[src/rtl/sbqm_queue_ctrl.sv]
// Bank queue controller: counts people passing two photocells and estimates
// the wait time from the queue length and the number of open tellers.
module sbqm_queue_ctrl #(
    parameter int SYNC_STAGES = 2,
    parameter int MAX_P       = 7
) (
    input  logic       clk,
    input  logic       rst_n,
    input  logic       back_sensor,
    input  logic       front_sensor,
    input  logic [1:0] tcount,
    output logic [2:0] pcount,
    output logic [4:0] wtime,
    output logic       full,
    output logic       empty,
    output logic       ovf_err,
    output logic       unf_err,
    output logic [1:0] dbg_state
);

    typedef enum logic [1:0] {
        ST_EMPTY   = 2'd0,
        ST_PARTIAL = 2'd1,
        ST_FULL    = 2'd2
    } state_t;

    localparam logic [2:0] MAX_CNT = 3'(MAX_P);

    state_t                 r_state;
    logic [2:0]             r_pcount;
    logic [4:0]             r_wtime;
    logic [1:0]             r_treg;
    logic                   r_full;
    logic                   r_empty;
    logic                   r_ovf;
    logic                   r_unf;
    logic [SYNC_STAGES-1:0] r_back_sync;
    logic [SYNC_STAGES-1:0] r_front_sync;
    logic                   r_back_hist;
    logic                   r_front_hist;
    logic                   w_entry;
    logic                   w_exit;

    // One event per rising edge: synchronized level high while history still low.
    assign w_entry = r_back_sync[SYNC_STAGES-1] & ~r_back_hist;
    assign w_exit  = r_front_sync[SYNC_STAGES-1] & ~r_front_hist;

    always_ff @(posedge clk or negedge rst_n) begin
        if (!rst_n) begin
            r_back_sync  <= '0;
            r_front_sync <= '0;
            r_back_hist  <= 1'b0;
            r_front_hist <= 1'b0;
            r_treg       <= 2'd0;
        end else begin
            r_back_sync  <= {r_back_sync[SYNC_STAGES-2:0], back_sensor};
            r_front_sync <= {r_front_sync[SYNC_STAGES-2:0], front_sensor};
            r_back_hist  <= r_back_sync[SYNC_STAGES-1];
            r_front_hist <= r_front_sync[SYNC_STAGES-1];
            r_treg       <= tcount;
        end
    end

    // Simultaneous events at the boundaries: the legal one is counted, the other flagged.
    always_ff @(posedge clk or negedge rst_n) begin
        if (!rst_n) begin
            r_state  <= ST_EMPTY;
            r_pcount <= 3'd0;
            r_full   <= 1'b0;
            r_empty  <= 1'b1;
            r_ovf    <= 1'b0;
            r_unf    <= 1'b0;
        end else begin
            r_ovf <= 1'b0;
            r_unf <= 1'b0;
            case (r_state)
                ST_EMPTY: begin
                    if (w_exit) r_unf <= 1'b1;
                    if (w_entry) begin
                        r_pcount <= 3'd1;
                        r_empty  <= 1'b0;
                        if (MAX_P == 1) begin
                            r_state <= ST_FULL;
                            r_full  <= 1'b1;
                        end else begin
                            r_state <= ST_PARTIAL;
                        end
                    end
                end
                ST_PARTIAL: begin
                    if (w_entry && !w_exit) begin
                        r_pcount <= r_pcount + 3'd1;
                        if (r_pcount + 3'd1 == MAX_CNT) begin
                            r_state <= ST_FULL;
                            r_full  <= 1'b1;
                        end
                    end else if (w_exit && !w_entry) begin
                        r_pcount <= r_pcount - 3'd1;
                        if (r_pcount == 3'd1) begin
                            r_state <= ST_EMPTY;
                            r_empty <= 1'b1;
                        end
                    end
                end
                ST_FULL: begin
                    if (w_entry) r_ovf <= 1'b1;
                    if (w_exit) begin
                        r_pcount <= MAX_CNT - 3'd1;
                        r_full   <= 1'b0;
                        if (MAX_P == 1) begin
                            r_state <= ST_EMPTY;
                            r_empty <= 1'b1;
                        end else begin
                            r_state <= ST_PARTIAL;
                        end
                    end
                end
                default: begin
                    r_state  <= ST_EMPTY;
                    r_pcount <= 3'd0;
                    r_full   <= 1'b0;
                    r_empty  <= 1'b1;
                end
            endcase
        end
    end

    // floor(3*(p+t-1)/t) tabulated for every legal p and t; zero when p or t is zero.
    function automatic logic [4:0] wait_lut(input logic [2:0] p, input logic [1:0] t);
        logic [4:0] v;
        v = 5'd0;
        case (t)
            2'd1: case (p)
                3'd1: v = 5'd3;  3'd2: v = 5'd6;  3'd3: v = 5'd9;  3'd4: v = 5'd12;
                3'd5: v = 5'd15; 3'd6: v = 5'd18; 3'd7: v = 5'd21; default: v = 5'd0;
            endcase
            2'd2: case (p)
                3'd1: v = 5'd3;  3'd2: v = 5'd4;  3'd3: v = 5'd6;  3'd4: v = 5'd7;
                3'd5: v = 5'd9;  3'd6: v = 5'd10; 3'd7: v = 5'd12; default: v = 5'd0;
            endcase
            2'd3: case (p)
                3'd1: v = 5'd3;  3'd2: v = 5'd4;  3'd3: v = 5'd5;  3'd4: v = 5'd6;
                3'd5: v = 5'd7;  3'd6: v = 5'd8;  3'd7: v = 5'd9;  default: v = 5'd0;
            endcase
            default: v = 5'd0;
        endcase
        return v;
    endfunction

    always_ff @(posedge clk or negedge rst_n) begin
        if (!rst_n) r_wtime <= 5'd0;
        else        r_wtime <= wait_lut(r_pcount, r_treg);
    end

    assign pcount    = r_pcount;
    assign wtime     = r_wtime;
    assign full      = r_full;
    assign empty     = r_empty;
    assign ovf_err   = r_ovf;
    assign unf_err   = r_unf;
    assign dbg_state = r_state;

endmodule

[config.mk]
export PLATFORM = asap7
export DESIGN_NAME = sbqm_queue_ctrl
export DESIGN_NICKNAME = d
export VERILOG_FILES = /design/src/rtl/sbqm_queue_ctrl.sv
export SDC_FILE = /design/constraint.sdc
export NUM_CORES = 1
export LEC_CHECK = 0
export BUFFER_PORTS_ARGS = -buffer_cell BUFx2_ASAP7_75t_R
export CORE_ASPECT_RATIO = 0.75
export CORE_MARGIN = 3
export CORE_UTILIZATION = 44
export CORNER = BC
export CTS_BUF_LIST = BUFx8_ASAP7_75t_R
export CTS_CLUSTER_DIAMETER = 20
export DETAILED_ROUTE_END_ITERATION = 8
export GPL_ROUTABILITY_DRIVEN = 0
export PLACE_DENSITY = 0.7
export SETUP_SLACK_MARGIN = 20.0
export SYNTH_ARGS = -nofsm -noshare
export SYNTH_HDL_FRONTEND = slang
export SYNTH_SLANG_ARGS = --single-unit
export TNS_END_PERCENT = 50
[constraint.sdc]
# times in ps, capacitances in fF
create_clock -name clk -period 180 [get_ports clk]
set_clock_uncertainty 20 [all_clocks]
set_input_delay 27 -clock clk [delete_from_list [all_inputs] [get_ports clk]]
set_output_delay 27 -clock clk [all_outputs]
set_load 0.5 [all_outputs]
# Yosys cells after proc, flatten, opt, wreduce, memory -nomap -nowiden
# Index checks and enable logic that the tools add are counted.
[totals]
register_bits = 22
input_bits = 6
output_inout_bits = 14
word_cells = 81
[op_classes]
add_sub_neg = 2
eq_ne = 23
n_mux = 29
bitwise = 6
reduce_logical = 9
[op_table]
columns = ["cell", "count"]
rows = [
  ["$pmux 4 s7", 2],
  ["$pmux 5 s7", 1],
  ["$eq 3x3->1 const B", 5],
  ["$pmux 5 s3", 1],
  ["$ne 2x2->1 const B", 7],
  ["$mux 2", 6],
  ["$mux 3", 4],
  ["$mux 1", 11],
  ["$reduce_and 5->1", 2],
  ["$ne 3x3->1 const B", 3],
  ["$pmux 3 s3", 1],
  ["$eq 2x2->1 const B", 3],
  ["$eq 3x2->1 const B", 2],
  ["$pmux 1 s3", 2],
  ["$pmux 2 s3", 1],
  ["$eq 2x1->1 const B", 2],
  ["$not 1->1", 4],
  ["$reduce_and 4->1", 1],
  ["$add 3x1->3 const B", 1],
  ["$eq 3x1->1 const B", 1],
  ["$reduce_and 3->1", 1],
  ["$sub 3x1->3 const B", 1],
  ["$and 1x1->1", 2],
  ["$logic_and 1x1->1", 2],
  ["other kinds (2)", 3],
]

# Logic depth before layout (Yosys ltp)
# Gate-level depths: netlist of the first run.
[logic_depth]
word_depth = 7
depth_mapped = 6
mapped_depth_nobuf = 6

# Worst setup path before layout of the first run
# Ideal clock, no wire load.
[synth_timing]
path_type = "register -> register"
start = "register r_pcount[0] (netlist: pcount[0])"
end = "register r_state[0] (netlist: dbg_state[0])"
setup_ps = 5.9
t_arrival_ps = 155.2
required_ps = 154.1
setup_slack_ps = -1.1
stages_incl_launch_ff = 5
path_buffers = 1
synth_period_minus_slack_ps = 181.1
path_cell_list = "DFFASRHQNx1 BUFx2 OR5x1 AO21x1 OA211x2"
[synth_via]
elab_chain_cells = 4
word_cells_on_any_way = 6
classes_between = "add/sub: 1; eq/ne: 4; reduce/logical: 1"
[synth_lines]
columns = ["item", "line", "source"]
rows = [
  ["start: declaration", "30", "logic [2:0] r_pcount;"],
  ["start signal: assignment", "92", "r_pcount <= r_pcount + 3'd1;"],
  ["start signal: assignment", "98", "r_pcount <= r_pcount - 3'd1;"],
  ["start signal: assignment", "108", "r_pcount <= MAX_CNT - 3'd1;"],
  ["$add 3x1->3", "93", "if (r_pcount + 3'd1 == MAX_CNT) begin"],
  ["$eq 3x3->1", "93", ""],
  ["$ne 3x3->1 (no line)", "--", ""],
  ["$reduce_and 5->1 (no line) (*)", "--", ""],
  ["end signal: assignment", "94", "r_state <= ST_FULL;"],
  ["end signal: assignment", "100", "r_state <= ST_EMPTY;"],
  ["end signal: assignment", "111", "r_state <= ST_EMPTY;"],
  ["end: declaration", "29", "state_t r_state;"],
]
# Every way passes the cells marked *; elsewhere a longest branch is shown, timed or not.
# A chain may end at the register's enable or synchronous reset.

# Worst setup path in the final report of the first run
[layout_timing]
start = "register r_back_sync[1]"
end = "register r_pcount[1] (netlist: pcount[1])"
[layout_via]
elab_chain_cells = 5
word_cells_on_any_way = 9
classes_between = "eq/ne: 2; mux: 2; bitwise: 1; reduce/logical: 4"
[layout_lines]
columns = ["item", "line", "source"]
rows = [
  ["start: declaration", "37", "logic [SYNC_STAGES-1:0] r_back_sync;"],
  ["start signal: assignment", "56", "r_back_sync <= {r_back_sync[SYNC_STAGES-2:0], back_sensor};"],
  ["$and 1x1->1 (*)", "45", "assign w_entry = r_back_sync[SYNC_STAGES-1] & ~r_back_hist;"],
  ["$logic_not 1->1", "97", "end else if (w_exit && !w_entry) begin"],
  ["$logic_and 1x1->1", "97", ""],
  ["$ne 3x3->1 (no line)", "--", ""],
  ["$reduce_and 3->1 (no line)", "--", ""],
]
# Marked as above.

==> metrics.cfg, run 1 <==
[clock_network]
clk_latency_ps=35
cts.path.max_buffers=2
cts-htree-levels=1
path_clk_slew_ps=12
cts_root_buffer=BUFx8
cts_sinks=22
tritoncts=done
numCtsBuffers=3

[worst_setup_path]
crit_path_max_fanout=8
critical_path_class=flop to flop
startpoint=r_back_sync[1]
r2r_cells=6
cp-end-kind=flop
timing.rr.end=pcount[1]
worstPathArrival_ps=193
cp_cell_sequence=INVx4, AND2x4, OR3x1, OA211x2, AO21x1, AO21x2
critPathCapture=pcount[1]
timing.rr.start=r_back_sync[1]
regToRegSetupSlack_ps=-3
cpMaxStageDelayCell=DFFASRHQNx1
start_kind=flop
critPathMaxStageDelay_ps=47
crit_required_ps=190

[synthesis]
avgSynthCellArea_um2=0.144
yosysSeqAreaShare_pct=48.4
synth_cell_type_count=28
syn_area_um2=17.2
yosys_register_bits=22
syn_inst=120
yosys_warnings=1

[die]
num_rows=19
core_um2=36.8
io_pins=20
die_w_um=13.2
dieArea_um2=151
die_h_um=11.4
initial_core_util_pct=46.8

[placed_design]
dp_hpwl_um=272
port_buffers=19
dp_slack_ps=1.19

[timing]
period_share_pct=101
maxSlewHeadroom_pct=82.4
period_needed_ps=183
whs_ps=5.68
setup_viol=1
tightestPinTransition_ps=56.4
finalWorstSetupSlack_ps=-2.67
slew_viol_final=0
fmax_ghz=5.47
rsz0062_at_grt=true
hold_viol=0

[finish]
final_common_cell=BUFx2
antennaDiodeCount=0
fill_cells=191
nNetsFinal=204
post-route-util_pct=66.2
drive_gt1_share_pct=46.4
area_growth_pct=41.5
final_cell_mix=30 x BUFx2, 22 x DFFASRHQNx1, 22 x TIEHIx1, 22 x BUFx3, 16 x INVx1

[detailed_routing]
num_vias=1387
wl_per_cell_um=1.61
drc=0
drtIter0Drc=18
routed_wl_um=377
final_antenna_net_count=0
viasPerCell=5.93
first_pass_iters=2

[global_route]
grt_pass1_wl_um=577
grt_pass1_vias=1214
grt_max_degree=14
grt_usage_pct=2.87
grt_overflow=0

[job]
drv_cap=0

[worst_hold_path]
hp-class=input pin to asynchronous set/reset pin

[pwr]
irDropWorstVdd_mv=11.5
leakage_nw=13.0
power-per-cell-area_nw_per_um2=37700

[outcome]
run_status=finished, violations left
violations=setup timing

power by group:
part	switching, mW	internal (mW)	total, mW	leakage (nW)
Sequential	0.0260	0.223	0.249	2.53
Combinational	0.236	0.305	0.541	10.0
Clock	0.0549	0.0758	0.131	0.457
metal layers:
layer	GRT usage [%]	up-vias	part of all wire, %	wire, um
M1	-	533	-	-
M2	5.87	754	34	130
M3	5.46	84	49	184
M4	1.93	16	13	49
M5	0.810	0	3.4	13
M6	0	0	0	0
M7	0	-	0	0
layout make-up:
class,instances,area (um^2),area share (%)
flip-flops and latches,22,8.34,34.2
well taps,38,1.11,4.54
inverters,22,1.20,4.90
tie cells,22,0.962,3.94
multi-input cells,68,7.14,29.3
repair buffers,59,5.13,21.0
clock buffers,3,0.525,2.15
critical path, delay by kind of cell (launching register included):
family	cells	cell delay, ps
DFF	1	47
and+or+nand+nor	2	42
buffers and inverters	1	9
AOI/OAI and AO/OA	3	60
registers in the layout, summed over array words and instances, names as in the netlist:
signal and flops:
pcount 3, r_treg 2, unf_err 1, r_front_hist 1
full 1, wtime 5, dbg_state 2, empty 1
r_back_sync 2, r_front_sync 2, ovf_err 1, r_back_hist 1
cells in the mapped netlist:
cell	instances	share of area (%)
AOI21x1	1	0.68
OA211x2	4	2.7
NAND2x2	2	1.7
BUFx3	1	0.51
NOR3x1	1	0.93
BUFx12f	1	1.5
TIEHIx1	1	0.25
AO21x1	14	7.1
AO222x2	1	1.0
OR5x1	1	0.68
OA21x2	6	3.6
INVx3	2	0.85
OR3x1	5	2.5
AND4x1	2	1.2
INVx4	2	1.0
AO21x2	1	0.59
AND3x1	6	3.0
AO32x1	5	3.4
AND2x2	3	1.5
NOR2x1	5	2.5
AND4x2	1	0.68
AND2x4	4	3.4
OAI21x1	3	2.0
INVx2	1	0.34
INVx1	17	4.3
BUFx2	5	2.1
DFFASRHQNx1	22	48
NAND2x1	3	1.5
timing repair:
action                                  CTS  global route
gates resized for setup                  14             4
hold buffers                             15             0
endpoints found under the hold margin    19             0
setup buffers                             5             5
pin swaps                                 6            11
endpoints found under the setup margin   14            15
through the flow:
step	cell area [um^2]	total power, mW	std cells	setup TNS (ps)
floorplan	18.2	0.585	141	0
global placement	21.3	0.692	206	0
detailed placement	21.3	0.696	206	0
CTS	23.8	0.903	229	-0.617
global route	24.4	0.953	234	-6.58
finish	24.4	0.920	234	-2.67
worst min path at each step:
stage / slack, ps / start / end
2_1_floorplan: -19 / rst_n / empty
3_3_place_gp: 8 / tcount[1] / r_treg[1]
3_5_place_dp: 8 / tcount[0] / r_treg[0]
4_1_cts: 6 / tcount[0] / r_treg[0]
5_1_grt: 6 / tcount[0] / r_treg[0]
6_report: 6 / rst_n / wtime[2]
kinds of logic (layout without fill, tap and decap cells):
| kind of cell | Yosys count | count (layout) | synth area share [%] |
|---|---|---|---|
| other cells | 1 | 22 | 0.254 |
| simple gates | 33 | 33 | 19.7 |
| compound gates | 35 | 35 | 21.0 |
| flops | 22 | 22 | 48.4 |
| buf+inv | 29 | 84 | 10.7 |
No activity file was read; power rests on OpenSTA's default activity.
==> inputs of run 2 (changes only) <==
--- a/config.mk
+++ b/config.mk
@@ -5,6 +5,7 @@
 export SDC_FILE = /design/constraint.sdc
 export NUM_CORES = 1
 export LEC_CHECK = 0
+export ABC_AREA = 1
 export BUFFER_PORTS_ARGS = -buffer_cell BUFx2_ASAP7_75t_R
 export CORE_ASPECT_RATIO = 0.75
 export CORE_MARGIN = 3
==> metrics.cfg, run 2 <==
[synthesis]
yosys.area.top_type_share_pct=44.9  ; was 48.4%
yosys.area_share.xor_xnor_pct=3.46  ; was 0%
synth_comb_area_leader=simple AND/OR/NAND/NOR gates  ; was compound AO/OA/AOI/OAI gates
syn_area_um2=18.6  ; was 17.2 um^2
yosys-top-cells-area=DFFASRHQNx1 45%, NOR2x1 7.5%, NAND2x1 7.1%  ; was DFFASRHQNx1 48%, AO21x1 7.1%, INVx1 4.3%
async_flop_share_pct=100  ; unchanged
yosys_register_bits=22  ; unchanged
yosysSeqAreaShare_pct=44.9  ; was 48.4%
synth_cell_type_count=28  ; unchanged
synth_flop_cell=DFFASRHQNx1  ; unchanged
synth_most_common_cell=DFFASRHQNx1  ; unchanged
syn_inst=133  ; was 120
yosys.area_share.simple_pct=25.0  ; was 19.7%
synth_fa_ha_area_share_pct=0  ; unchanged
synth_top_area_cell=DFFASRHQNx1  ; unchanged
yosys_warnings=1  ; unchanged
avgSynthCellArea_um2=0.140  ; was 0.144 um^2
synthTopCellsByCount=22 x DFFASRHQNx1, 20 x INVx1, 16 x NOR2x1  ; was 22 x DFFASRHQNx1, 17 x INVx1, 14 x AO21x1
synth_compound_area_share_pct=16.6  ; was 21.0%

[pwr]
clkPwrFrac_pct=13.8  ; was 14.2%
p_comb_share_pct=65.2  ; was 58.8%
irDropWorstVdd_mv=12.9  ; was 11.5 mV
p_int_mw=0.703  ; was 0.603 mW
swShare_pct=38.5  ; was 34.5%
leakage_nw=15.2  ; was 13.0 nW
seq_power_share_pct=21.0  ; was 27.0%
p_switching_mw=0.441  ; was 0.317 mW
p_total_mw=1.14  ; was 0.920 mW
power-per-cell-area_nw_per_um2=41900  ; was 37700 nW/um^2

[placed_design]
placed_cells=219  ; was 206
placed_area_um2=22.7  ; was 21.3 um^2
port_buffers=19  ; unchanged
dp_hpwl_um=288  ; was 272 um
dp_slack_ps=1.99  ; was 1.19 ps

[finish]
final_cell_mix=31 x BUFx2, 22 x DFFASRHQNx1, 22 x TIEHIx1  ; was 30 x BUFx2, 22 x DFFASRHQNx1, 22 x TIEHIx1, 22 x BUFx3, 16 x INVx1
drive_gt1_share_pct=48.4  ; was 46.4%
fin_area_um2=27.3  ; was 24.4 um^2
largest_reg_flops=5  ; unchanged
area_growth_pct=46.9  ; was 41.5%
final_common_cell=BUFx2  ; unchanged
antennaDiodeCount=0  ; unchanged
fill_cells=178  ; was 191
stdcell_count=255  ; was 234
nNetsFinal=224  ; was 204

[clock_network]
cts_root_buffer=BUFx8  ; unchanged
clk_latency_ps=35  ; about the same
cts_sinks=22  ; unchanged
cts-htree-levels=1  ; unchanged
cts.path.max_buffers=2  ; unchanged
tritoncts=done  ; unchanged
path_clk_slew_ps=12  ; about the same
numCtsBuffers=3  ; unchanged

[global_route]
grt_overflow=0  ; unchanged
grt_pass1_vias=1335  ; was 1214
grt_max_degree=22  ; was 14
grt_usage_pct=3.06  ; was 2.87%
grt_pass1_wl_um=623  ; was 577 um

[detailed_routing]
num_vias=1416  ; was 1387
routed_wl_um=412  ; was 377 um
viasPerCell=5.55  ; was 5.93
drc=0  ; unchanged
drtIter0Drc=15  ; was 18
wl_per_cell_um=1.62  ; was 1.61 um
final_antenna_net_count=0  ; unchanged
first_pass_iters=3  ; was 2

[worst_setup_path]
regToRegSetupSlack_ps=0.7  ; was -3 ps
cp-end-kind=flop  ; unchanged
crit_path_max_fanout=4  ; was 8
worstPathArrival_ps=180  ; was 193 ps
critPathMaxStageDelay_ps=50  ; was 47 ps
cpMaxStageDelayCell=DFFASRHQNx1  ; unchanged
critical_path_class=flop to flop  ; unchanged
start_kind=flop  ; unchanged
cp_cell_sequence=INVx3, NAND2x2, NAND2x2, NAND2x1, AOI21x1, NOR2x1, AOI21x1  ; was INVx4, AND2x4, OR3x1, OA211x2, AO21x1, AO21x2
crit_required_ps=181  ; was 190 ps

[worst_hold_path]
hp-class=input pin to asynchronous set/reset pin  ; unchanged

[timing]
whs_ps=-0.109  ; was 5.68 ps
finalWorstSetupSlack_ps=0.709  ; was -2.67 ps
fmax_ghz=5.58  ; was 5.47 GHz
tightestPinTransition_ps=68.2  ; was 56.4 ps
maxSlewHeadroom_pct=78.7  ; was 82.4%
setup_viol=0  ; was 1
period_needed_ps=179  ; was 183 ps
hold_viol=1  ; was 0
slew_viol_final=0  ; unchanged
period_share_pct=99.6  ; was 101%
rsz0062_at_grt=true  ; unchanged

[die]
die_h_um=11.6  ; was 11.4 um
num_rows=19  ; unchanged
die_w_um=13.5  ; was 13.2 um
initial_core_util_pct=48.5  ; was 46.8%
core_um2=38.2  ; was 36.8 um^2
io_pins=20  ; unchanged
dieArea_um2=157  ; was 151 um^2

[outcome]
violations=hold timing  ; was setup timing
run_status=finished, violations left  ; unchanged

[job]
drv_cap=0  ; unchanged

[run 2: per-stage QoR]
stage	TNS, ps	utilization (%)	hold slack [ps]
final	0	71.3	-0.109
after global routing	-9.16	71.3	0.674
after CTS	0	67.4	0.246
after detailed placement	0	59.5	8.23
after global placement	0	59.5	8.14
after floorplan	-33.5	-	-18.8
[run 2: kinds of logic (layout without fill, tap and decap cells)]
family	Yosys count	in the layout
XOR/XNOR	4	4
AND/OR/NAND/NOR	47	47
other	1	22
flip-flops	22	22
AO/OA/AOI/OAI	28	28
buffers and inverters	31	94
[run 2: area by class of cell]
class	instances	area, um^2	share of cell area, %
clock buffers	4	0.700	2.57
inverters	28	1.60	5.88
multi-input cells	79	8.88	32.6
flip-flops and latches	22	8.34	30.6
well taps	38	1.11	4.06
tie cells	22	0.962	3.53
repair buffers	62	5.67	20.8
[run 2: layer usage]
metal	global-route usage, %	up-vias	part of all wire [%]	routed length, um
M2	6.61	769	36	150
M3	5.69	78	45	185
M1	-	556	-	-
M4	1.92	13	14	57
M6	0	0	0	0
M7	0	-	0	0
M5	0.768	0	4.6	19
[run 2: path summary, 6_finish.rpt]
path                       cells after the start             end            start
max reg2reg                                    7       pcount[2]  r_front_sync[1]
max                                            7       pcount[2]  r_front_sync[1]
min reg2reg                                    1  r_back_sync[1]   r_back_sync[0]
max in group asynchronous                      5        wtime[4]            rst_n
min in group clk                               4       r_treg[1]        tcount[1]
min                                            4           empty            rst_n
[run 2: what timing repair did]
| action | in CTS | in global routing |
|---|---|---|
| hold buffers | 16 | 0 |
| setup endpoints to repair | 15 | 15 |
| hold endpoints to repair | 26 | 0 |
| resized for setup | 13 | 20 |
| pin swaps | 1 | 18 |
| setup buffers | 9 | 7 |
[run 2: worst max-delay path, delay by kind of cell, from the launching register on]
kind	cells	cell delay [ps]
compound gates	2	29
flops	1	50
simple gates	4	53
buf+inv	1	11
[run 2: power by group through the flow]
stage | Clock [mW] | Sequential [mW] | Combinational, mW
finish | 0.157 | 0.241 | 0.746
global route | 0.165 | 0.243 | 0.779
CTS | 0.160 | 0.240 | 0.661
detailed placement | 0 | 0.246 | 0.556
global placement | 0 | 0.246 | 0.554
floorplan | 0 | 0.248 | 0.426
==> inputs of run 3 (changes only) <==
--- a/config.mk
+++ b/config.mk
@@ -15,7 +15,7 @@
 export CTS_CLUSTER_DIAMETER = 20
 export DETAILED_ROUTE_END_ITERATION = 8
 export GPL_ROUTABILITY_DRIVEN = 0
-export PLACE_DENSITY = 0.7
+export PLACE_DENSITY = 0.67
 export SETUP_SLACK_MARGIN = 20.0
 export SYNTH_ARGS = -nofsm -noshare
 export SYNTH_HDL_FRONTEND = slang
==> constraint.sdc (replaced) <==
# times in ps, capacitances in fF
create_clock -name clk -period 200 [get_ports clk]
set_clock_uncertainty 20 [all_clocks]
set_input_delay 30 -clock clk [delete_from_list [all_inputs] [get_ports clk]]
set_output_delay 30 -clock clk [all_outputs]
set_load 0.5 [all_outputs]
==> metrics.cfg, run 3 (same netlist as run 2, synthesis figures left out) <==
[outcome]
run_status=finished clean  ; was finished, violations left

[clock_network]
cts-htree-levels=1  ; unchanged
cts_root_buffer=BUFx8  ; unchanged
tritoncts=done  ; unchanged
cts_sinks=22  ; unchanged
numCtsBuffers=3  ; unchanged
cts.path.max_buffers=2  ; unchanged
clk_latency_ps=35  ; about the same
path_clk_slew_ps=11  ; was 12 ps

[finish]
fill_cells=196  ; was 178
drive_gt1_share_pct=43.1  ; was 48.4%
nNetsFinal=217  ; was 224
final_common_cell=BUFx2  ; unchanged
area_growth_pct=37.9  ; was 46.9%
antennaDiodeCount=0  ; unchanged
largest_reg_flops=5  ; unchanged
fin_area_um2=25.6  ; was 27.3 um^2
stdcell_count=247  ; was 255
post-route-util_pct=67.0  ; was 71.3%
final_cell_mix=34 x BUFx2, 22 x DFFASRHQNx1, 22 x TIEHIx1  ; was 31 x BUFx2, 22 x DFFASRHQNx1, 22 x TIEHIx1

[pwr]
seq_power_share_pct=23.1  ; was 21.0%
p_int_mw=0.552  ; was 0.703 mW
clkPwrFrac_pct=12.6  ; was 13.8%
p_comb_share_pct=64.2  ; was 65.2%
power-per-cell-area_nw_per_um2=36000  ; was 41900 nW/um^2
p_switching_mw=0.371  ; was 0.441 mW
swShare_pct=40.2  ; was 38.5%
irDropWorstVdd_mv=10.5  ; was 12.9 mV
leakage_nw=13.4  ; was 15.2 nW

[placed_design]
dp_hpwl_um=290  ; was 288 um
dp_slack_ps=10.1  ; was 1.99 ps
port_buffers=19  ; unchanged
placed_cells=215  ; was 219
placed_area_um2=22.3  ; was 22.7 um^2

[timing]
fmax_ghz=5.52  ; was 5.58 GHz
slew_viol_final=0  ; unchanged
period_share_pct=90.6  ; was 99.6%
hold_viol=0  ; was 1
finalWorstSetupSlack_ps=18.8  ; was 0.709 ps
period_needed_ps=181  ; was 179 ps
rsz0062_at_grt=true  ; unchanged
maxSlewHeadroom_pct=79.1  ; was 78.7%
finalSetupTns_ps=0  ; unchanged
tightestPinTransition_ps=66.9  ; was 68.2 ps
setup_viol=0  ; unchanged

[worst_setup_path]
r2r_cells=6  ; was 7
cp-end-kind=flop  ; unchanged
timing.rr.end=pcount[1]  ; was pcount[2]
critPathCapture=pcount[1]  ; was pcount[2]
crit_required_ps=201  ; was 181 ps
start_kind=flop  ; unchanged
regToRegSetupSlack_ps=19  ; was 0.7 ps
critical_path_class=flop to flop  ; unchanged
worstPathArrival_ps=182  ; was 180 ps
crit_path_max_fanout=3  ; was 4
startpoint=pcount[0]  ; was r_front_sync[1]
timing.rr.start=pcount[0]  ; was r_front_sync[1]

[detailed_routing]
viasPerCell=5.68  ; was 5.55
first_pass_iters=2  ; was 3
final_antenna_net_count=0  ; unchanged
wl_per_cell_um=1.62  ; about the same
drtIter0Drc=28  ; was 15
routed_wl_um=399  ; was 412 um
num_vias=1402  ; was 1416
drc=0  ; unchanged

[die]
die_h_um=11.6  ; unchanged
core_um2=38.2  ; unchanged
initial_core_util_pct=48.5  ; unchanged
dieArea_um2=157  ; unchanged
die_w_um=13.5  ; unchanged
io_pins=20  ; unchanged
num_rows=19  ; unchanged

[global_route]
grt_max_degree=22  ; unchanged
grt_usage_pct=3.06  ; about the same
grt_pass1_vias=1285  ; was 1335
grt_pass1_wl_um=630  ; was 623 um
grt_overflow=0  ; unchanged

[job]
drv_cap=0  ; unchanged

[worst_hold_path]
hp-class=input pin to asynchronous set/reset pin  ; unchanged

==> run 3: cell count changes in the layout (fill, tap and decap cells not counted), moves of 2 or more <==
cell     before  now
NAND2x1       9   13
NAND2x2       9    5
BUFx3        19   16
NOR2x1       13   15
BUFx6f       12    5
NOR2x2        5    3
BUFx2        31   34
==> run 3: layout make-up <==
type / instances / area, um^2 / area share [%]
clock buffer: 3 / 0.525 / 2.05
inverter: 28 / 1.53 / 5.98
multi-input combinational: 79 / 8.53 / 33.3
sequential: 22 / 8.34 / 32.6
tap: 38 / 1.11 / 4.33
tie: 22 / 0.962 / 3.76
timing repair buffer: 55 / 4.61 / 18.0
==> run 3: metrics by stage <==
stage	power (mW)	hold WS (ps)
2_1_floorplan	0.606	-15.8
3_3_place_gp	0.708	10.9
3_5_place_dp	0.710	11.2
4_1_cts	0.878	1.55
5_1_grt	0.956	3.30
6_report	0.923	1.46
==> run 3: repair_timing <==
action / CTS / global route
pin swaps: 3 / 9
resized for setup: 2 / 5
setup buffers: 7 / 6
hold buffers: 16 / 0
setup endpoints to repair: 9 / 7
cloned: 0 / 0
hold endpoints to repair: 26 / 0
==> run 3: how the worst min path moves through the flow <==
stage | end | start | cells after the start
after floorplan | empty | rst_n | 0
after global placement | r_front_sync[1] | r_front_sync[0] | 1
after detailed placement | r_back_sync[0] | back_sensor | 1
after CTS | empty | rst_n | 4
after global routing | empty | rst_n | 4
final | empty | rst_n | 4
==> run 3: power groups by stage <==
stage          clock (mW)  sequential, mW  combinational (mW)
2_1_floorplan           0           0.223               0.383
3_3_place_gp            0           0.220               0.487
3_5_place_dp            0           0.220               0.490
4_1_cts             0.119           0.214               0.545
5_1_grt             0.123           0.216               0.618
6_report            0.117           0.214               0.593
==> run 3: per-layer routing <==
layer	part of all wire [%]	global-route usage, %	wire [um]	vias to the layer above
M2	37	6.96	148	742
M4	15	1.97	58	17
M7	0	0	0	-
M5	3.0	0.512	12	0
M6	0	0	0	0
M1	-	-	-	541
M3	45	5.53	180	102
==> run 3: worst max-delay path, cell delays in order (launching register included) <==
cell and delay (ps):
DFFASRHQNx1 50, BUFx3 18, XNOR2x2 27, INVx2 7, XOR2x2 25, AOI21x1 9, OAI21x1 12
